### src/rtl/vga_pkg.sv
// Shared constants for the VGA timing controller.
// Holds the 640x480@60 default timing, the derived line/frame totals,
// the width of the position counters and a helper that sums the four
// segments of one scan axis (active + front porch + sync + back porch).
package vga_pkg;

  // Position counters are 10 bits wide, so an axis may hold at most 1024 steps.
  localparam int CNT_W     = 10;
  localparam int MAX_TOTAL = 1024;

  // Prescaler is 4 bits wide, enough for up to 16 clk cycles per pixel.
  localparam int PRE_W       = 4;
  localparam int MAX_CLK_DIV = 16;

  localparam int DEF_H_ACTIVE = 640;
  localparam int DEF_H_FP     = 16;
  localparam int DEF_H_SYNC   = 96;
  localparam int DEF_H_BP     = 48;

  localparam int DEF_V_ACTIVE = 480;
  localparam int DEF_V_FP     = 10;
  localparam int DEF_V_SYNC   = 2;
  localparam int DEF_V_BP     = 33;

  localparam int DEF_CLK_DIV = 4;

  function automatic int axis_total(input int active, input int fp,
                                    input int sync, input int bp);
    return active + fp + sync + bp;
  endfunction

  localparam int DEF_H_TOTAL = axis_total(DEF_H_ACTIVE, DEF_H_FP, DEF_H_SYNC, DEF_H_BP);
  localparam int DEF_V_TOTAL = axis_total(DEF_V_ACTIVE, DEF_V_FP, DEF_V_SYNC, DEF_V_BP);

endpackage

### src/rtl/vga_axis_counter.sv
// One scan-axis position counter.
// Counts 0..TOTAL-1 on each cycle where en is high and wraps back to 0.
// carry is high (combinationally) on the enabled cycle that performs the
// wrap, so it can enable the next axis.
// Ports:
//   clk    - system clock, rising edge
//   reset  - asynchronous, active-low
//   en     - advance the count this cycle
//   count  - current position (CNT_W bits)
//   carry  - en && count == TOTAL-1
module vga_axis_counter
  import vga_pkg::*;
#(
  parameter int TOTAL = DEF_H_TOTAL
) (
  input  logic             clk,
  input  logic             reset,
  input  logic             en,
  output logic [CNT_W-1:0] count,
  output logic             carry
);

  localparam logic [CNT_W-1:0] LAST = CNT_W'(TOTAL - 1);
  localparam logic [CNT_W-1:0] ONE  = CNT_W'(1);

  assign carry = en && (count == LAST);

  always_ff @(posedge clk or negedge reset) begin
    if (!reset) begin
      count <= '0;
    end else if (en) begin
      count <= carry ? '0 : count + ONE;
    end
  end

endmodule

### src/rtl/vga_timing_ctrl.sv
// VGA timing controller.
// A prescaler divides clk down to the pixel rate; two axis counters track
// the horizontal and vertical position. The positions are decoded into
// sync, blanking and marker signals and every output is registered in a
// single stage, so all outputs describe the counter state of the previous
// clk and stay mutually aligned.
// Ports:
//   clk          - system clock, rising edge
//   reset        - asynchronous, active-low
//   red/green/blue - pixel colour for the current position (COLOR_W each)
//   blank        - forces rgb to zero, timing unaffected
//   hsync/vsync  - sync pulses, active level HS_POL / VS_POL
//   rgb          - {red,green,blue} inside the visible area, else 0
//   pixel_x/pixel_y - current position, zero-extended to 10 bits
//   video_on     - position is inside the visible area
//   pixel_tick   - first clk of each pixel
//   line_start   - first clk of pixel 0 of a line
//   frame_start  - first clk of pixel (0,0)
module vga_timing_ctrl
  import vga_pkg::*;
#(
  parameter int H_ACTIVE = DEF_H_ACTIVE,
  parameter int H_FP     = DEF_H_FP,
  parameter int H_SYNC   = DEF_H_SYNC,
  parameter int H_BP     = DEF_H_BP,
  parameter int V_ACTIVE = DEF_V_ACTIVE,
  parameter int V_FP     = DEF_V_FP,
  parameter int V_SYNC   = DEF_V_SYNC,
  parameter int V_BP     = DEF_V_BP,
  parameter int CLK_DIV  = DEF_CLK_DIV,
  parameter int COLOR_W  = 1,
  parameter bit HS_POL   = 1'b0,
  parameter bit VS_POL   = 1'b0
) (
  input  logic                   clk,
  input  logic                   reset,
  input  logic [COLOR_W-1:0]     red,
  input  logic [COLOR_W-1:0]     green,
  input  logic [COLOR_W-1:0]     blue,
  input  logic                   blank,
  output logic                   hsync,
  output logic                   vsync,
  output logic [3*COLOR_W-1:0]   rgb,
  output logic [CNT_W-1:0]       pixel_x,
  output logic [CNT_W-1:0]       pixel_y,
  output logic                   video_on,
  output logic                   pixel_tick,
  output logic                   line_start,
  output logic                   frame_start
);

  localparam int H_TOTAL  = axis_total(H_ACTIVE, H_FP, H_SYNC, H_BP);
  localparam int V_TOTAL  = axis_total(V_ACTIVE, V_FP, V_SYNC, V_BP);
  localparam int HS_START = H_ACTIVE + H_FP;
  localparam int HS_END   = HS_START + H_SYNC;
  localparam int VS_START = V_ACTIVE + V_FP;
  localparam int VS_END   = VS_START + V_SYNC;

  // Reject geometries the 10-bit counters or 4-bit prescaler cannot hold.
  if (H_TOTAL > MAX_TOTAL) begin : g_bad_h_total
    $error("vga_timing_ctrl: H_TOTAL %0d exceeds %0d", H_TOTAL, MAX_TOTAL);
  end
  if (V_TOTAL > MAX_TOTAL) begin : g_bad_v_total
    $error("vga_timing_ctrl: V_TOTAL %0d exceeds %0d", V_TOTAL, MAX_TOTAL);
  end
  if (CLK_DIV < 1 || CLK_DIV > MAX_CLK_DIV) begin : g_bad_clk_div
    $error("vga_timing_ctrl: CLK_DIV %0d outside 1..%0d", CLK_DIV, MAX_CLK_DIV);
  end

  localparam logic [PRE_W-1:0] PRE_LAST = PRE_W'(CLK_DIV - 1);
  localparam logic [PRE_W-1:0] PRE_ONE  = PRE_W'(1);

  logic [PRE_W-1:0] prescaler;
  logic             tick;
  logic [CNT_W-1:0] h_cnt;
  logic [CNT_W-1:0] v_cnt;
  logic             h_wrap;
  // Nothing downstream needs the end-of-frame carry of the vertical axis.
  logic             unused_v_wrap;

  // With CLK_DIV=1 the prescaler stays at 0 and tick is high every clk.
  assign tick = (prescaler == PRE_LAST);

  always_ff @(posedge clk or negedge reset) begin
    if (!reset) begin
      prescaler <= '0;
    end else begin
      prescaler <= tick ? '0 : prescaler + PRE_ONE;
    end
  end

  vga_axis_counter #(
    .TOTAL (H_TOTAL)
  ) u_h_counter (
    .clk   (clk),
    .reset (reset),
    .en    (tick),
    .count (h_cnt),
    .carry (h_wrap)
  );

  vga_axis_counter #(
    .TOTAL (V_TOTAL)
  ) u_v_counter (
    .clk   (clk),
    .reset (reset),
    .en    (h_wrap),
    .count (v_cnt),
    .carry (unused_v_wrap)
  );

  // Compare on 11 bits so a boundary equal to 1024 does not wrap to 0.
  logic [CNT_W:0] h_ext;
  logic [CNT_W:0] v_ext;
  logic           von_d;
  logic           hs_d;
  logic           vs_d;
  logic           first_clk;
  logic           ls_d;
  logic           fs_d;

  always_comb begin
    h_ext     = {1'b0, h_cnt};
    v_ext     = {1'b0, v_cnt};
    von_d     = (h_ext < (CNT_W+1)'(H_ACTIVE)) && (v_ext < (CNT_W+1)'(V_ACTIVE));
    hs_d      = ((h_ext >= (CNT_W+1)'(HS_START)) && (h_ext < (CNT_W+1)'(HS_END)))
                ? HS_POL : ~HS_POL;
    vs_d      = ((v_ext >= (CNT_W+1)'(VS_START)) && (v_ext < (CNT_W+1)'(VS_END)))
                ? VS_POL : ~VS_POL;
    first_clk = (prescaler == '0);
    ls_d      = first_clk && (h_cnt == '0);
    fs_d      = ls_d && (v_cnt == '0);
  end

  always_ff @(posedge clk or negedge reset) begin
    if (!reset) begin
      pixel_x     <= '0;
      pixel_y     <= '0;
      hsync       <= ~HS_POL;
      vsync       <= ~VS_POL;
      video_on    <= 1'b0;
      rgb         <= '0;
      pixel_tick  <= 1'b0;
      line_start  <= 1'b0;
      frame_start <= 1'b0;
    end else begin
      pixel_x     <= h_cnt;
      pixel_y     <= v_cnt;
      hsync       <= hs_d;
      vsync       <= vs_d;
      video_on    <= von_d;
      rgb         <= (von_d && !blank) ? {red, green, blue} : '0;
      pixel_tick  <= first_clk;
      line_start  <= ls_d;
      frame_start <= fs_d;
    end
  end

endmodule

### config.mk
export PLATFORM = ihp-sg13g2
export DESIGN_NAME = vga_timing_ctrl
export DESIGN_NICKNAME = d
export VERILOG_FILES = /design/src/rtl/vga_pkg.sv /design/src/rtl/vga_axis_counter.sv /design/src/rtl/vga_timing_ctrl.sv
export SDC_FILE = /design/constraint.sdc
export NUM_CORES = 1
export LEC_CHECK = 0
export ABC_AREA = 1
export BUFFER_PORTS_ARGS = -buffer_cell sg13g2_buf_2
export CAP_MARGIN = 20
export CORE_ASPECT_RATIO = 2
export CORE_MARGIN = 22
export CORE_UTILIZATION = 45
export CTS_BUF_LIST = sg13g2_buf_4 sg13g2_buf_8
export DETAILED_ROUTE_END_ITERATION = 8
export PLACE_DENSITY = 0.75
export SLEW_MARGIN = 20
export SYNTH_ARGS = -nofsm -noshare
export SYNTH_HDL_FRONTEND = slang
export SYNTH_SLANG_ARGS = --single-unit
### constraint.sdc
create_clock -name clk -period 1.1 [get_ports clk]
set_clock_uncertainty 0.05 [all_clocks]
set_input_delay 0.165 -clock clk [delete_from_list [all_inputs] [get_ports clk]]
set_output_delay 0.165 -clock clk [all_outputs]
set_load 0.01 [all_outputs]
### ihp-sg13g2_excerpts/config.mk
# Some lines of ihp-sg13g2/config.mk
# The design's config.mk overrides what is set with ?=.
export DONT_USE_CELLS += \
sg13g2_lgcp_1 \
sg13g2_sighold \
sg13g2_slgcp_1 \
sg13g2_dfrbp_2
export IO_PLACER_V ?= Metal2
export IO_PLACER_H ?= Metal3
export MIN_ROUTING_LAYER    ?= Metal2
export MAX_ROUTING_LAYER    ?= Metal5
### ihp-sg13g2_excerpts/tech.lef
# Some lines of ihp-sg13g2/lef/sg13g2_tech.lef
LAYER Metal1
  TYPE ROUTING ;
  DIRECTION HORIZONTAL ;
  PITCH 0.42 ;
  WIDTH 0.16 ;
END Metal1
LAYER Metal2
  TYPE ROUTING ;
  DIRECTION VERTICAL ;
  PITCH 0.48 ;
  WIDTH 0.20 ;
END Metal2
LAYER Metal3
  TYPE ROUTING ;
  DIRECTION HORIZONTAL ;
  PITCH 0.42 ;
  WIDTH 0.20 ;
END Metal3
LAYER Metal4
  TYPE ROUTING ;
  DIRECTION VERTICAL ;
  PITCH 0.48 ;
  WIDTH 0.20 ;
END Metal4
LAYER Metal5
  TYPE ROUTING ;
  DIRECTION HORIZONTAL ;
  PITCH 0.42 ;
  WIDTH 0.20 ;
END Metal5
# Some lines of ihp-sg13g2/lef/sg13g2_stdcell.lef
SITE CoreSite
  CLASS CORE ;
  SIZE 0.48 BY 3.78 ;
END CoreSite
### ihp-sg13g2_excerpts/setRC.tcl
# Some lines of ihp-sg13g2/setRC.tcl
# Resistance in kohm and capacitance in pF, per um of wire. Final timing uses extracted values instead.
set_layer_rc -layer Metal2 -resistance 2.53519E-03 -capacitance 1.69121E-04
set_layer_rc -layer Metal3 -resistance 1.54329E-03 -capacitance 1.82832E-04
set_layer_rc -layer Metal4 -resistance 6.31424E-04 -capacitance 1.66454E-04
set_layer_rc -layer Metal5 -resistance 6.84051E-04 -capacitance 8.57431E-05
set_wire_rc -signal -resistance 2.07259E-03 -capacitance 1.73072E-04
set_wire_rc -clock -resistance 2.48603E-03 -capacitance 1.44812E-04
### ihp-sg13g2_excerpts/cells.lib
/* Excerpt of the cell library that the flow read, with its values unchanged. Cells: for some kinds
   of gate, the type with the most instances after synthesis of run 1. Some cells of the worst setup
   path after synthesis of run 1 are included. Some of that path's arcs have their delay table, in
   full. Of an arc's conditions, only those that set its delay on the path are kept. Everything else
   is left out. */
/* ihp-sg13g2/lib/sg13g2_stdcell_typ_1p20V_25C.lib */
library (sg13g2_stdcell_typ_1p20V_25C) {
  delay_model : table_lookup;
  capacitive_load_unit (1,pf);
  leakage_power_unit : "1pW";
  time_unit : "1ns";
  voltage_unit : "1V";
  nom_temperature : 25;
  nom_voltage : 1.2;
  operating_conditions (sg13g2_stdcell_typ_1p20V_25C) {
    process : 1;
    temperature : 25;
    voltage : 1.2;
  }
  lu_table_template (TIMING_DELAY_7x7ds1) {
    variable_1 : input_net_transition;
    variable_2 : total_output_net_capacitance;
  }
  cell (sg13g2_dfrbpq_1) {
    area : 48.9888;
    cell_leakage_power : 510.516;
    pin (Q) {
      direction : "output";
      function : "IQ";
    }
    pin (CLK) {
      direction : "input";
      capacitance : 0.00276968;
    }
    pin (D) {
      direction : "input";
      capacitance : 0.00141962;
    }
    pin (RESET_B) {
      direction : "input";
      capacitance : 0.00508666;
    }
    ff (IQ,IQN) {
      clear : "RESET_B'";
      clocked_on : "CLK";
      next_state : "D";
    }
  }
  cell (sg13g2_inv_1) {
    area : 5.4432;
    cell_leakage_power : 63.0032;
    pin (Y) {
      direction : "output";
      function : "!(A)";
    }
    pin (A) {
      direction : "input";
      capacitance : 0.00286745;
    }
  }
  cell (sg13g2_inv_2) {
    area : 7.2576;
    pin (Y) {
      direction : "output";
      function : "!(A)";
      timing () {
        related_pin : "A";
        timing_sense : negative_unate;
        timing_type : combinational;
        cell_fall (TIMING_DELAY_7x7ds1) {
          index_1 ("0.0186, 0.0966, 0.174, 0.3294, 0.6408, 1.263, 2.5074");
          index_2 ("0.001, 0.0468, 0.078, 0.1296, 0.216, 0.36, 0.6");
          values ( \
            "0.0173028, 0.0716669, 0.106156, 0.163123, 0.258475, 0.417396, 0.68226", \
            "0.0342181, 0.117249, 0.15504, 0.213225, 0.308645, 0.46743, 0.732307", \
            "0.0429622, 0.15119, 0.195612, 0.259395, 0.357625, 0.516723, 0.781222", \
            "0.0539328, 0.201876, 0.259013, 0.336465, 0.4471, 0.613105, 0.878538", \
            "0.0687964, 0.27678, 0.354385, 0.456963, 0.594909, 0.787725, 1.07158", \
            "0.0883517, 0.380479, 0.491683, 0.632519, 0.819937, 1.06572, 1.40555", \
            "0.113438, 0.515765, 0.676644, 0.88139, 1.14059, 1.48104, 1.92428" \
          );
        }
      }
    }
    pin (A) {
      direction : "input";
      capacitance : 0.00567488;
    }
  }
  cell (sg13g2_nand2_1) {
    area : 7.2576;
    cell_leakage_power : 81.2456;
    pin (Y) {
      direction : "output";
      function : "!(A*B)";
    }
    pin (A) {
      direction : "input";
      capacitance : 0.00288593;
    }
    pin (B) {
      direction : "input";
      capacitance : 0.00297812;
    }
  }
  cell (sg13g2_nor2_1) {
    area : 7.2576;
    cell_leakage_power : 82.9235;
    pin (Y) {
      direction : "output";
      function : "!(A+B)";
    }
    pin (A) {
      direction : "input";
      capacitance : 0.00304068;
    }
    pin (B) {
      direction : "input";
      capacitance : 0.00291906;
    }
  }
  cell (sg13g2_nor2b_2) {
    area : 12.7008;
    pin (Y) {
      direction : "output";
      function : "!(A+!B_N)";
      timing () {
        related_pin : "A";
        timing_sense : negative_unate;
        timing_type : combinational;
        cell_rise (TIMING_DELAY_7x7ds1) {
          index_1 ("0.0186, 0.0966, 0.174, 0.3294, 0.6408, 1.263, 2.5074");
          index_2 ("0.001, 0.0468, 0.078, 0.1296, 0.216, 0.36, 0.6");
          values ( \
            "0.0307219, 0.166918, 0.257092, 0.405377, 0.653767, 1.06762, 1.75655", \
            "0.0513053, 0.202243, 0.292557, 0.441398, 0.690123, 1.10406, 1.79484", \
            "0.0617032, 0.235822, 0.327424, 0.476224, 0.724669, 1.13937, 1.82792", \
            "0.0761514, 0.293664, 0.394833, 0.548381, 0.797729, 1.21153, 1.90119", \
            "0.0947806, 0.380969, 0.505954, 0.681406, 0.944173, 1.36145, 2.05083", \
            "0.118572, 0.500238, 0.662401, 0.883606, 1.19224, 1.64553, 2.34493", \
            "0.148311, 0.654464, 0.874507, 1.16672, 1.56439, 2.11179, 2.89584" \
          );
        }
      }
    }
    pin (A) {
      direction : "input";
      capacitance : 0.00567165;
    }
    pin (B_N) {
      direction : "input";
      capacitance : 0.00268047;
    }
  }
  cell (sg13g2_xor2_1) {
    area : 14.5152;
    pin (X) {
      direction : "output";
      function : "(A^B)";
      timing () {
        related_pin : "B";
        timing_sense : positive_unate;
        timing_type : combinational;
        when : "!A";
        cell_rise (TIMING_DELAY_7x7ds1) {
          index_1 ("0.0186, 0.0966, 0.174, 0.3294, 0.6408, 1.263, 2.5074");
          index_2 ("0.001, 0.0234, 0.039, 0.0648, 0.108, 0.18, 0.3");
          values ( \
            "0.0748588, 0.203347, 0.292217, 0.440351, 0.688996, 1.10486, 1.79748", \
            "0.106176, 0.236836, 0.326459, 0.474968, 0.723575, 1.1395, 1.83238", \
            "0.127468, 0.258204, 0.347816, 0.496313, 0.745252, 1.16054, 1.85355", \
            "0.158904, 0.289961, 0.379787, 0.528071, 0.776976, 1.1926, 1.8856", \
            "0.203132, 0.33678, 0.426962, 0.574869, 0.823816, 1.23898, 1.93141", \
            "0.26273, 0.40308, 0.493507, 0.641577, 0.890709, 1.30495, 1.99694", \
            "0.338786, 0.497061, 0.586137, 0.734581, 0.983348, 1.39776, 2.08997" \
          );
        }
      }
    }
    pin (A) {
      direction : "input";
      capacitance : 0.00574527;
    }
    pin (B) {
      direction : "input";
      capacitance : 0.00513561;
    }
  }
}
# == Word-level counts from Yosys, hierarchy flattened ==
# Cells that the tools add are included.
# word_totals
reg_bits,53
inputBits,6
out_inout_bits,29
wordCells,42
# classes
addsub,3
magnitude_cmp,6
n_eq_ne,3
mux,6
reduce_logical,12
# ops
op,count
"10-bit by 1-bit adder with 10-bit output, second input constant",2
"10-bit equality test, second input constant",2
10-bit logical NOT,2
"10-bit < comparator, second input constant",2
"10-bit by 9-bit < comparator with 1-bit output, second input constant",2
10-bit 2-to-1 mux,2
"10-bit greater-or-equal comparator, second input constant",1
"10-bit by 9-bit greater-or-equal comparator with 1-bit output, second input constant",1
1-bit logical AND,8
"4-bit by 1-bit adder with 4-bit output, second input constant",1
"4-bit by 2-bit equality test with 1-bit output, second input constant",1
4-bit logical NOT,1
4-bit 2-to-1 mux,1
3-bit 2-to-1 mux,1
1-bit 2-to-1 mux,2
1-bit logical NOT,1

# == Logic depth before layout (Yosys ltp) ==
# Gate-level depths: netlist of run 1.
# logic_depth
depth_word,4
depth_mapped,8
mapped_depth_nobuf,8

# == Modules after synthesis ==
# A second synthesis of run 1 with hierarchy kept.
# hier_totals
hier_cells,189
area_unflattened_um2,3803.0
# by_module_without_submodules
module,n_inst,cells_each,area_each_um2,seq_area_each_um2
vga_timing_ctrl,1,87,2081.1,1616.6
vga_axis_counter (u_v_counter),1,52,889.1,489.9
vga_axis_counter (u_h_counter),1,50,832.8,489.9

# == Worst setup path before layout of run 1 ==
# Ideal clock, no wire load.
# synth_path
path_kind,flip-flop to flip-flop
start,register prescaler[0]
end,register u_v_counter.count[1]
setup_time_ns,0.124
arrival_ns,0.903
required_ns,0.926
slack_ns,0.023
path_stages_with_launch,8
n_path_buf,0
synth_period_minus_slack_ns,1.077
path_cell_list,dfrbpq_1 -> nand2_2 -> nor2_2 -> inv_2 -> nor3_2 -> nand2_2 -> nor2b_2 -> xor2_1
# synth_between
elab_chain_len,4
# synth_lines
item,line,rtl
from (decl),vga_timing_ctrl.sv:73,logic [PRE_W-1:0] prescaler;
from (signal assigned),vga_timing_ctrl.sv:88,prescaler <= tick ? '0 : prescaler + PRE_ONE;
4-bit by 2-bit equality test with 1-bit output (*),vga_timing_ctrl.sv:82,assign tick = (prescaler == PRE_LAST);
1-bit logical AND (*),vga_axis_counter.sv:26,assign carry = en && (count == LAST);
1-bit logical AND,vga_axis_counter.sv:26,
10-bit 2-to-1 mux,vga_axis_counter.sv:32,count <= carry ? '0 : count + ONE;
to (signal assigned),vga_axis_counter.sv:32,
to (decl),vga_axis_counter.sv:19,"output logic [CNT_W-1:0] count,"
# Mark *: on every way between the ends. The rest lies on a longest branch, timed or not.
# A chain may end at the register's enable or synchronous reset.

# == Worst setup path in the final report of run 1 ==
# layout_path
start,register u_h_counter.count[5]
end,register u_v_counter.count[6]
# layout_between
elab_chain_len,4
# layout_lines
item,line
from (decl),vga_axis_counter.sv:19
from (signal assigned),vga_axis_counter.sv:32
10-bit equality test (*),vga_axis_counter.sv:26
1-bit logical AND (*),vga_axis_counter.sv:26
1-bit logical AND,vga_axis_counter.sv:26
10-bit 2-to-1 mux,vga_axis_counter.sv:32
# Marks and branches as above.

# == The excerpt's cells in the synthesized netlist of run 1 ==
# synth_cell_usage
lib_cell,count,total_area_um2
dfrbpq_1,53,2596.4
inv_1,30,163.3
nand2_1,25,181.4
nor2_1,15,108.9
xor2_1,4,58.1
inv_2,3,21.8
nor2b_2,1,12.7
other types (15),73,762.0
total,204,3904.6

# == Worst setup path after synthesis of run 1, arc by arc ==
# Ideal clock, no wire load.
# synth_launch
path_kind,flip-flop to flip-flop
launch_clk_at_ns,0.0000
# synth_arcs
lib_cell,pins,edge_in_out,input_transition_ns,load_pF,arc_delay_ns
dfrbpq_1,CLK->Q,rise->rise,0.0000,0.0171,0.1942
nand2_2,B->Y,rise->fall,0.0790,0.0115,0.0772
nor2_2,A->Y,fall->rise,0.0544,0.0293,0.1376
inv_2,A->Y,rise->fall,0.1387,0.0082,0.0543
nor3_2,C->Y,fall->rise,0.0383,0.0175,0.1275
nand2_2,A->Y,rise->fall,0.1473,0.0281,0.1375
nor2b_2,A->Y,fall->rise,0.1143,0.0082,0.0782
xor2_1,B->X,rise->rise,0.0678,0.0014,0.0970
# synth_capture
arrival_ns,0.9033
required_ns,0.9264
slack_ns,0.0231

==> results.txt, run 1 <==
The flow ran to the end, and the final reports show no timing, DRC or antenna violations. The DRC violation count after routing came out at 0. After synthesis, the largest family of logic cells by area is simple AND/OR/NAND/NOR gates. IR analysis of the VDD net gives a maximum drop of 0.00622 V. The post-detailed-routing wire length came out at 6130 um. The reg-to-reg setup timing slack came out at 0.07 ns. In this run the core area contains 34 standard-cell rows. The synthesized area per cell came out at 19.1 um2.

The tool flagged a number of max-cap violations equal to 0. The worst hold path stage count is 2. The maximum clock insertion buffer count is 2. The mean number of vias per cell is 5.35. The number of tapcells came out at 0.

Global routing used 14.3% of the available Metal2 tracks. On the critical path, the stage with the largest delay is an instance of dfrbpq_2. Among all flip-flop cells after synthesis, the most frequent one is dfrbpq_1. The DRC violation total after the first TritonRoute iteration is 76. The deepest level of the CTS H-tree came out at 3. The number of placed instances, taps included, is 270. Synthesis inferred 53 register bits.

The maximum fanout encountered on the critical timing path is 8. The count of input and output buffers came out at 34. The minimum setup slack in the final design is 0.0672 ns. The standard cell core area came out at 0.00845 mm2. The routed layout has 1,547 vias. The initial antenna violation count came out at 0. In the synthesized netlist, the cells that appear most often are dfrbpq_1, inv_1, nand2_1. The final critical delay including setup and external delays came out at 1.03 ns. The actual transition at the worst max-transition pin is 0.217 ns. The count of cell types in the netlist is 22. Clock-pin slew was measured on the worst setup and hold paths at 0.05 ns.

The total CTS buffers is 9. The normalized max-slew margin came out at 91.3%. Global routing finished with a remaining overflow of 0.

The antenna cell count came out at 0. The required time of the worst setup path came out at 1.15 ns. After detailed placement, the total cell area comes to 0.00447 mm2. In this run the critical register-to-register path is captured at u_v_counter.count[6]. The post-synthesis instance area came out at 0.00390 mm2. The layer flagged by global routing as most heavily used is Metal2. The number of hold violations in the final report came to 0. Yosys attributes the largest share of cell area to dfrbpq_1, nand2_1, inv_1.

The die span in y came out at 176 um. The TritonCTS clock tree is done. The net total in the final layout is 294.

The worst reg2reg path depth is 8. The post-place setup slack came out at 0.0308 ns. dfrbpq_1 takes more of the synthesized area than any other cell.

The via count of the first global-routing pass is 1,488. The portion of netlist area occupied by mux cells is 0%. The routed wire length per instance is 21.2 um. The post-DP HPWL came out at 4760 um. The portion of the clock cycle consumed by the worst path in the final layout is 93.9%.

The clock network latency to the later pin of the worst-skew pair came out at 0.23 ns. The leakage power is 0.254 uW. The post-route total power is 3310 uW. The class of the most critical setup path is reg2reg. STA classifies the critical path endpoint as a flop. The number of fill cells is 474. The number of pins with negative max-slew slack in the final report came to 0. The worst setup path is launched from a flop.

The startpoint identified for the worst register-to-register timing path is u_h_counter.count[5]. The initial core utilization came out at 46.2%. The die width came out at 110 um. Summing the areas of all compound-gate instances in the mapped netlist gives 3.25% of the synthesized area. The post-route netlist has 29.1% of its cells at a drive strength greater than 1. The count of yosys warnings during synthesis is 1. The CTS root buffer is buf_4. The count of mapped cells out of synthesis is 204. The worst hold path begins at blue. The number of detailed-routing iterations run before antenna repair is 4. The maximum operating frequency is 968 MHz. The number of clock sinks came out at 53. The class of the worst hold path is in2reg. The sequential share of the synthesized area came out at 66.5%. The Metal4 track utilization from global routing came out at 0%. The die covers 0.0193 mm2. Data on the critical path arrives at its endpoint at 1.08 ns. The xor/xnor cell area share of the yosys netlist is 4.46%.

The post-route antenna net violation count is 0. For hold timing, the worst endpoint is rgb[0]. The final instance area came out at 0.00474 mm2. In this run the power density over the cells is 698 mW/mm2. The global-route wire length before repair is 9360 um. Global routing consumed, on the Metal3 layer, 5.49% of the routing resources.

Traced cell by cell, the critical path runs through inv_2, nand2_1, nor2_2, nand2_2, nor3_2, buf_8, nand3_1, o21ai_1. The non-filler instance count after layout came out at 289. The simple-gate share of the synthesized area is 20.6%. The aggregate global-route resource usage came out at 4.63%. The setup-violating endpoint count in the final report came out at 0. The number of max-fanout violations in the final report came out at 0. The congestion estimate from routability-driven global placement came to 0.487.

The largest stage delay on the critical path came out at 0.21 ns. Summed over its instances, the top area cell type makes up 66.5% of the synthesized netlist area. Across all hold checks on the routed design, the worst slack comes to 0.0345 ns.

The net count after synthesis came out at 210. In the post-synthesis netlist, the cell with the most instances is dfrbpq_1. 35 I/O pins were placed. The pin count of the biggest net entering global routing came out at 9. The relative area change from synthesis to final layout came out at 21.3%.
[power by group]
part,total (uW),internal (uW),switching (uW)
Sequential,2570,2570,0.877
Clock,691,310,381
Combinational,47.1,17.2,29.8
Total,3310,2900,412
[area by class of cell]
cell class | instances | area [um2] | share of cell area [%]
Timing Repair Buffer | 73 | 624 | 13.2
Clock inverter | 3 | 16.3 | 0.345
Sequential cell | 53 | 2610 | 55.1
Inverter | 34 | 207 | 4.37
Clock buffer | 9 | 131 | 2.76
Multi-Input combinational cell | 117 | 1150 | 24.2
[worst max-delay path: cells and delay by family, from the launching register on]
kind / cells / cell delay [ns]
AO/OA/AOI/OAI: 1 / 0.07
buffers and inverters: 2 / 0.16
flip-flops: 1 / 0.21
AND/OR/NAND/NOR: 5 / 0.41
[flip-flops by register name, summed over array words and instances, names as in the netlist]
| name | cells |
|---|---|
| pixel_x | 10 |
| pixel_y | 10 |
| u_h_counter.count | 10 |
| u_v_counter.count | 10 |
| prescaler | 4 |
| rgb | 3 |
| frame_start | 1 |
| hsync | 1 |
| line_start | 1 |
| pixel_tick | 1 |
| video_on | 1 |
| vsync | 1 |
[stage by stage]
step,util [%],TNS (ns)
2_1_floorplan,-,0
3_3_place_gp,52.9,0
3_5_place_dp,52.9,0
4_1_cts,54.7,0
5_1_grt,56.1,-0.00156
6_report,56.1,0
[cells by family (layout without fill, tap and decap cells)]
logic type / after synthesis / in the layout
AND/OR/NAND/NOR: 91 / 91
flip-flops: 53 / 53
AO/OA/AOI/OAI: 14 / 14
buffers and inverters: 34 / 119
XOR/XNOR: 12 / 12
[timing repair]
| item | CTS | global route |
|---|---|---|
| setup buffers | 0 | 7 |
| hold buffers | 0 | 0 |
| setup endpoints to repair | 0 | 17 |
| gates resized for setup | 0 | 18 |
[placed cells by master (no fill, tap or decap), drive strengths merged]
master and n:
dfrbpq 53, nand3 13, inv 37, nand2 29, nor4 4, nor2 18, nand4 2, nor2b 10
a21oi 5, o21ai 9, nor3 10, xnor2 8, xor2 4, buf 82, nand2b 4, nand3b 1
[per-layer routing]
| layer | routed length [um] | vias up |
|---|---|---|
| Metal1 | - | 857 |
| Metal2 | 3960 | 640 |
| Metal3 | 1950 | 50 |
| Metal4 | 226 | 0 |
| Metal5 | 0 | - |
[worst max path at each step]
stage / cells past startpoint / end / start / slack (ns)
2_1_floorplan: 7 / u_v_counter.count[1] / prescaler[0] / 0.02
3_3_place_gp: 6 / frame_start / u_h_counter.count[5] / 0.04
3_5_place_dp: 9 / u_h_counter.count[9] / prescaler[3] / 0.03
4_1_cts: 6 / frame_start / u_h_counter.count[5] / 0.02
5_1_grt: 7 / u_v_counter.count[6] / prescaler[1] / -0.002
6_report: 8 / u_v_counter.count[6] / u_h_counter.count[5] / 0.07
Note: power is estimated with default switching activity, not from simulation.
==> run 2: changes to the inputs <==
Settings changed: CORE_MARGIN 22 to 20, PLACE_DENSITY 0.75 to 0.76, SKIP_LAST_GASP from default to 1, SYNTH_HIERARCHICAL from default to 1.
==> results.txt, run 2 <==
The maximum operating frequency is 749 MHz (-23%). The remaining global-route overflow is 0 (unchanged). The net total in the final layout came out at 295 (+0.34%).

The initial antenna violation count is 0 (unchanged). The count of vias placed by the detailed router is 1,573 (+1.7%). The power density over cell area was 696 mW/mm2 (-0.32%). The DRC violation count after routing is 0 (unchanged).

The number of hold violations in the final report is 0 (unchanged). The routed wire length per instance is 21.8 um (+2.7%). The number of pins with negative max-slew slack in the final report is 0 (unchanged). The aggregate global-route resource usage is 5.31% (+0.67 points). The last weighted congestion value of the routability-driven placer came out at 0.469 (-3.6%). The run finished, with violations left. The antenna cell count is 0 (unchanged).

The maximum clock insertion buffer count came out at 2 (unchanged). The synthesized area per cell came out at 20.1 um2 (+5.1%). The clock transition at the register clock pins on the worst setup and hold paths after CTS is 0.05 ns (about the same). The mean number of vias per cell came out at 5.42 (+1.3%). The share of the core filled with cells in the final layout came out at 58.9% (+2.8 points). The portion of the clock cycle consumed by the worst path in the final layout is 121% (+27 points). The required time of the worst setup path came out at 1.17 ns (+0.02 ns).

The count of yosys warnings during synthesis came to 5 (+4). The non-filler instance count after layout came out at 290 (+0.35%). The switching share of total power is 12.5% (+0.10 points). The switching component of the power is 415 uW (+0.93%). The relative area change from synthesis to final layout is 25.1%. The post-place setup slack is -0.231 ns (-0.262 ns).

The startpoint identified for the worst hold timing path is red. The part of the total power dissipated in sequential elements came out at 77.5% (-0.2 points). The post-route antenna net violation count is 0 (unchanged).

The number of detailed-routing iterations run before antenna repair is 4 (unchanged). STA classifies the critical path endpoint as a flop. The leakage power is 0.233 uW (-8.1%). The start of the worst register-to-register path is prescaler[2]. The total of hold buffers inserted after clock tree synthesis came out at 0 (unchanged).

The number of max-fanout violations in the final report came to 0 (unchanged). The checks that failed: setup timing. The pin count of the biggest net entering global routing was 9 (unchanged).

The maximum fanout encountered on the critical timing path is 5 (-3). The setup-violating endpoint count in the final report came out at 16 (+16). The tree is rooted in a buf_4. The normalized max-slew margin came out at 90.8% (-0.52 points). The initial core utilization is 47.0% (+0.85 points).

The worst endpoint data arrival time came out at 1.40 ns (+0.32 ns). Among all flip-flop cells after synthesis, the most frequent one is dfrbpq_1. The synthesized design spends more area on one cell type than any other, namely dfrbpq_1.

The floorplan row count is 33 (-2.9%). The count of input and output buffers is 34 (unchanged). The number of synthesized register bits is 53 (unchanged).

The top cell types in the final layout, fill and taps aside, are dfrbpq_1, buf_1, buf_2. The TritonCTS clock tree is done. Leaving out fill and tap cells, the most frequent cell in the layout is dfrbpq_1. The post-route total power is 3310 uW (about the same). The total CTS buffers is 9 (unchanged).

The share of post-route cells with drive strength above 1 came out at 27.6% (-1.5 points). The post-synthesis instance area came out at 0.00380 mm2 (-2.6%). The deepest level of the CTS H-tree is 3 (unchanged). The post-DP HPWL came out at 4880 um (+2.5%).

The global-route wire length before repair is 9780 um (+4.5%). The die width is 105 um (-4.4%). The largest voltage drop on the vdd net was 0.00445 V (-29%). The clock group share of total power is 20.9% (about the same). The die outline area was 0.0179 mm2 (-7.5%). The number of tapcells came out at 0 (unchanged). The net count after synthesis came to 195 (-7.1%). The final critical delay including setup and external delays was 1.34 ns (+0.302 ns). Setup repair after global routing could not meet its margin everywhere. The via count of the first global-routing pass is 1,500 (+0.81%).

The relative contribution of combinational cells to total power is 1.6% (+0.2 points). The actual transition at the worst max-transition pin came out at 0.230 ns (+0.0130 ns). The minimum setup slack in the final design is -0.235 ns (-0.302 ns).

The tightest min-delay check is of the in2reg type. In this run the worst setup path begins at prescaler[2]. STA classifies the critical path startpoint as a flop. The standard cell core area is 0.00808 mm2 (-4.4%). The top-level port count was 35 (unchanged). The cell count after placement is 268 (-0.74%). The share of Yosys cell area claimed by the top area cell type is 68.3% (+1.8 points). The number of clock sinks is 53 (unchanged).

The post-detailed-routing wire length came to 6320 um (+3.1%). The summed negative setup slack over all endpoints is -2.40 ns (-2.40 ns). The worst setup path is of the reg2reg kind. The count of mapped cells out of synthesis came out at 189 (-7.4%).

The cell with the most instances after synthesis is dfrbpq_1. The clock network latency to the later pin of the worst-skew pair is 0.24 ns (about the same). The count of cell types in the netlist is 21 (-4.5%).

Sorting the synthesized cells by area gives the leading types as dfrbpq_1, inv_1, nand2_1. By count the netlist is led by dfrbpq_1, inv_1, nand2_1, nor2_1, nand3_1. The sequential share of the synthesized area came out at 68.3% (+1.8 points). The internal cell power is 2900 uW (about the same).

The number of max-cap violations came to 0 (unchanged). The DRC violation total after the first TritonRoute iteration came out at 90 (+18%). The die span in y is 170 um (-3.3%).
## run 2: layout make-up
class | instances | area [um2]
timing repair buffer | 89 | 773
fill | 433 | 3330
clock inverter | 3 | 16.3
sequential | 53 | 2600
inverter | 27 | 158
multi-input combinational | 109 | 1080
clock buffer | 9 | 131
## run 2: through the flow
stage,cell area (um2),hold slack (ns)
after floorplan,3830,0.162
after global placement,4490,0.175
after detailed placement,4490,0.170
after CTS,4710,0.0186
after global routing,4760,0.00340
final,4760,0.0323
## run 2: worst max-delay path: stages, from the launching register on
cell      delay, ns
dfrbpq_1       0.19
nor2_2         0.06
nor2b_2        0.11
nand3_1        0.09
nor3_2         0.13
nand2_2        0.11
inv_4          0.05
nand3_1        0.11
nor2b_2        0.12
nand2_2        0.07
nand2_2        0.04
nor2b_2        0.09
## run 2: layer usage
| metal | up-vias | share of wire, % | wire (um) | global-route usage (%) |
|---|---|---|---|---|
| Metal2 | 680 | 64 | 4050 | 16.9 |
| Metal1 | 844 | - | - | - |
| Metal5 | - | 0 | 0 | 0 |
| Metal4 | 0 | 3.6 | 225 | 0 |
| Metal3 | 49 | 32 | 2040 | 5.83 |
## run 2: what timing repair did
| action | in CTS | in global routing |
|---|---|---|
| setup buffers | 9 | 5 |
| pin swaps | 2 | 1 |
| resized for setup | 5 | 5 |
| endpoints found under the setup margin | 15 | 18 |
| endpoints found under the hold margin | 0 | 0 |
## run 2: power by group through the flow
stage,sequential (uW),combinational (uW),clock [uW]
5_1_grt,2560,56.2,768
4_1_cts,2570,52.1,711
2_1_floorplan,2600,4.00,0
3_5_place_dp,2600,52.0,0
6_report,2570,51.5,692
3_3_place_gp,2600,50.2,0
## run 2: logic make-up after synthesis
family                    count (synthesis)  synth area share (%)
and+or+nand+nor                          90                  21.8
DFF                                      53                  68.3
buffers and inverters                    27                  4.01
xor gates and xnor gates                 10                  3.82
AOI/OAI and AO/OA                         9                  2.15
## run 2: path summary, 6_finish.rpt
path                       depth (start not counted)                   end  slack (ns)
max in group asynchronous                          4  u_h_counter/count[5]        0.39
hold reg to reg                                    0            pixel_y[2]        0.18
hold / removal                                     2                rgb[2]        0.03
setup reg to reg                                  11  u_v_counter/count[9]       -0.24
setup / recovery                                  11  u_v_counter/count[9]       -0.24
min in group asynchronous                          1            pixel_x[4]        0.14
==> run 3: changes to the inputs <==
Settings changed: CORE_ASPECT_RATIO 2 to default, CORE_UTILIZATION 45 to 51, PLACE_DENSITY 0.76 to 0.84.
==> results.txt, run 3 (synthesized netlist as in run 2, its figures left out) <==
The minimum setup slack in the final design is -0.280 ns (-0.0445 ns). The post-DP HPWL is 4730 um (-3.0%). The mean number of vias per cell is 5.29 (-2.5%). The DRC violation count after routing came out at 0 (unchanged). The normalized max-slew margin came out at 91.8% (+1.0 points). Leaving out fill and tap cells, the most frequent cell in the layout is dfrbpq_1. The number of pins with negative max-slew slack in the final report was 0 (unchanged). The global-route wire length before repair is 10,300 um (+5.4%).

The die span in y is 126 um (-26%). The required time of the worst setup path came out at 1.17 ns (about the same). The clock network latency to the later pin of the worst-skew pair was 0.23 ns (about the same). The pin count of the biggest net entering global routing is 9 (unchanged). The count of input and output buffers came out at 34 (unchanged). The top-level port count came out at 35 (unchanged). The initial antenna violation count came to 0 (unchanged). The number of tapcells is 0 (unchanged). The routed wire length per instance came to 21.7 um (-0.62%). The checks that failed: setup timing. The largest voltage drop on the vdd net is 0.00823 V (+85%). The final critical delay including setup and external delays came out at 1.38 ns (+0.0445 ns).

The Metal2 layer wirelength in the final routing is 3610 um (-11%). The net total in the final layout is 294 (-0.34%). The final instance area came out at 0.00478 mm2 (+0.38%). The total of hold buffers inserted after clock tree synthesis came to 0 (unchanged). The via count of the first global-routing pass came out at 1,673 (+12%). The worst endpoint data arrival time came out at 1.45 ns (+0.05 ns). The setup-violating endpoint count in the final report is 15 (-1). The worst hold slack across all endpoints is 0.0384 ns (+0.00613 ns). The standard cell core area came out at 0.00715 mm2 (-12%). The DRC violation total after the first TritonRoute iteration came out at 68 (-24%). The post-detailed-routing wire length came out at 6260 um (-0.97%). The highest-delay cell along the critical path is dfrbpq_2. The last weighted congestion value of the routability-driven placer is 0.510 (+8.7%). The total CTS buffers is 9 (unchanged).

The floorplan row count came out at 22 (-33%). The aggregate global-route resource usage came to 5.77% (+0.46 points). The antenna cell count is 0 (unchanged). The maximum operating frequency is 725 MHz (-3.2%). The relative area change from synthesis to final layout is 25.6%. The number of max-fanout violations in the final report is 0 (unchanged). The sort of element at the start of the critical path is a flop. The worst setup path is captured at a flop. The actual transition at the worst max-transition pin is 0.205 ns (-0.0257 ns).

Setup repair after global routing could not meet its margin everywhere. The die width came out at 126 um (+20%). The instance area at placement came out at 0.00446 mm2 (-0.69%). The initial core utilization is 53.2% (+6.2 points).

The number of max-cap violations was 0 (unchanged). The post-route antenna net violation count came out at 0 (unchanged). The worst setup path is of the reg2reg kind. The maximum fanout encountered on the critical timing path is 4 (-1). The deepest level of the CTS H-tree came to 3 (unchanged). The portion of the clock cycle consumed by the worst path in the final layout is 125% (+4.0 points). The leakage power came out at 0.184 uW (-21%).

The number of detailed-routing iterations run before antenna repair came out at 4 (unchanged). The maximum clock insertion buffer count is 2 (unchanged). The share of post-route cells with drive strength above 1 came out at 31.5% (+3.9 points). The CTS root buffer is buf_4.

The largest stage delay on the critical path was 0.19 ns (about the same). The number of hold violations in the final report is 0 (unchanged). The flow ran to the end, but the final reports show violations. The remaining global-route overflow is 0 (unchanged). The clock transition at the register clock pins on the worst setup and hold paths after CTS was 0.05 ns (about the same). TritonCTS built the clock tree. The count of vias placed by the detailed router came out at 1,528 (-2.9%). The die outline area came out at 0.0160 mm2 (-11%). Traced cell by cell, the critical path runs through nor2_2, nor2b_2, nand3_1, nor3_2, nand2_2, inv_4, and3_1, nand3_1, buf_1, nand2_2, nor2b_2. The top cell types in the final layout, fill and taps aside, are dfrbpq_1, buf_1, buf_2.

The min-delay analysis places its worst path in the category in2reg. The number of clock sinks came out at 53 (unchanged). The Metal3 wirelength from detailed routing is 2540 um (+24%). The buffering stage count on the worst path with inverters included came to 2 (+1). The amount of wire on Metal4 after detailed routing came to 117 um (-48%). The power density over cell area was 693 mW/mm2 (-0.41%). The kind of cell with the highest combined delay along the critical path is simple AND/OR/NAND/NOR gates.
-- run 3: cell count changes in the layout (fill, tap and decap cells not counted), moves of 2 or more --
| cell | before | now |
|---|---|---|
| a21oi_1 | 6 | 4 |
| a21oi_2 | 0 | 2 |
| buf_1 | 46 | 44 |
| buf_2 | 39 | 42 |
| nand2_1 | 13 | 11 |
| nand2_2 | 11 | 13 |
| nor2_1 | 15 | 11 |
| nor2_2 | 3 | 7 |
-- run 3: area by class of cell --
cell class,count,area (um2)
Clock inverter,3,16.3
Timing Repair Buffer,88,748
Clock buffer,9,131
Inverter,27,163
Multi-Input combinational cell,109,1120
Sequential cell,53,2600
Fill cell,308,2370
-- run 3: what timing repair did --
| action | in CTS | in global routing |
|---|---|---|
| endpoints found under the setup margin | 14 | 20 |
| setup buffers | 17 | 7 |
| gates resized for setup | 3 | 15 |
| pin swaps | 1 | 4 |
-- run 3: metrics by stage --
step	setup slack, ns	setup TNS (ns)	util [%]	power (uW)	instances
after global placement	-0.143	-1.02	62.4	2650	264
after global routing	-0.344	-3.91	66.8	3370	289
final	-0.280	-2.99	66.8	3310	289
after CTS	-0.208	-2.35	66.0	3320	290
after detailed placement	-0.234	-1.95	62.4	2650	264
after floorplan	-0.233	-1.70	-	2610	189
-- run 3: per-layer routing --
layer	vias to the layer above	global-route usage (%)	share of wire, %
Metal4	0	0	1.9
Metal5	-	0	0
Metal3	20	8.28	41
Metal2	670	15.8	58
Metal1	838	-	-
-- run 3: final timing paths --
check	startpoint	endpoint	slack, ns	cells past startpoint
setup / recovery	prescaler[2]	u_v_counter/count[9]	-0.28	11
hold / removal	green	rgb[1]	0.04	2
setup reg to reg	prescaler[2]	u_v_counter/count[9]	-0.28	11
hold reg to reg	u_v_counter/count[2]	pixel_y[2]	0.19	0
max in group asynchronous	reset	u_v_counter/count[8]	0.52	3
min in group asynchronous	reset	vsync	0.12	1
-- run 3: power by group --
group          total (uW)  internal, uW  switching, uW
Sequential           2570          2570          0.735
Combinational        49.0          18.3           30.6
Clock                 694           310            384
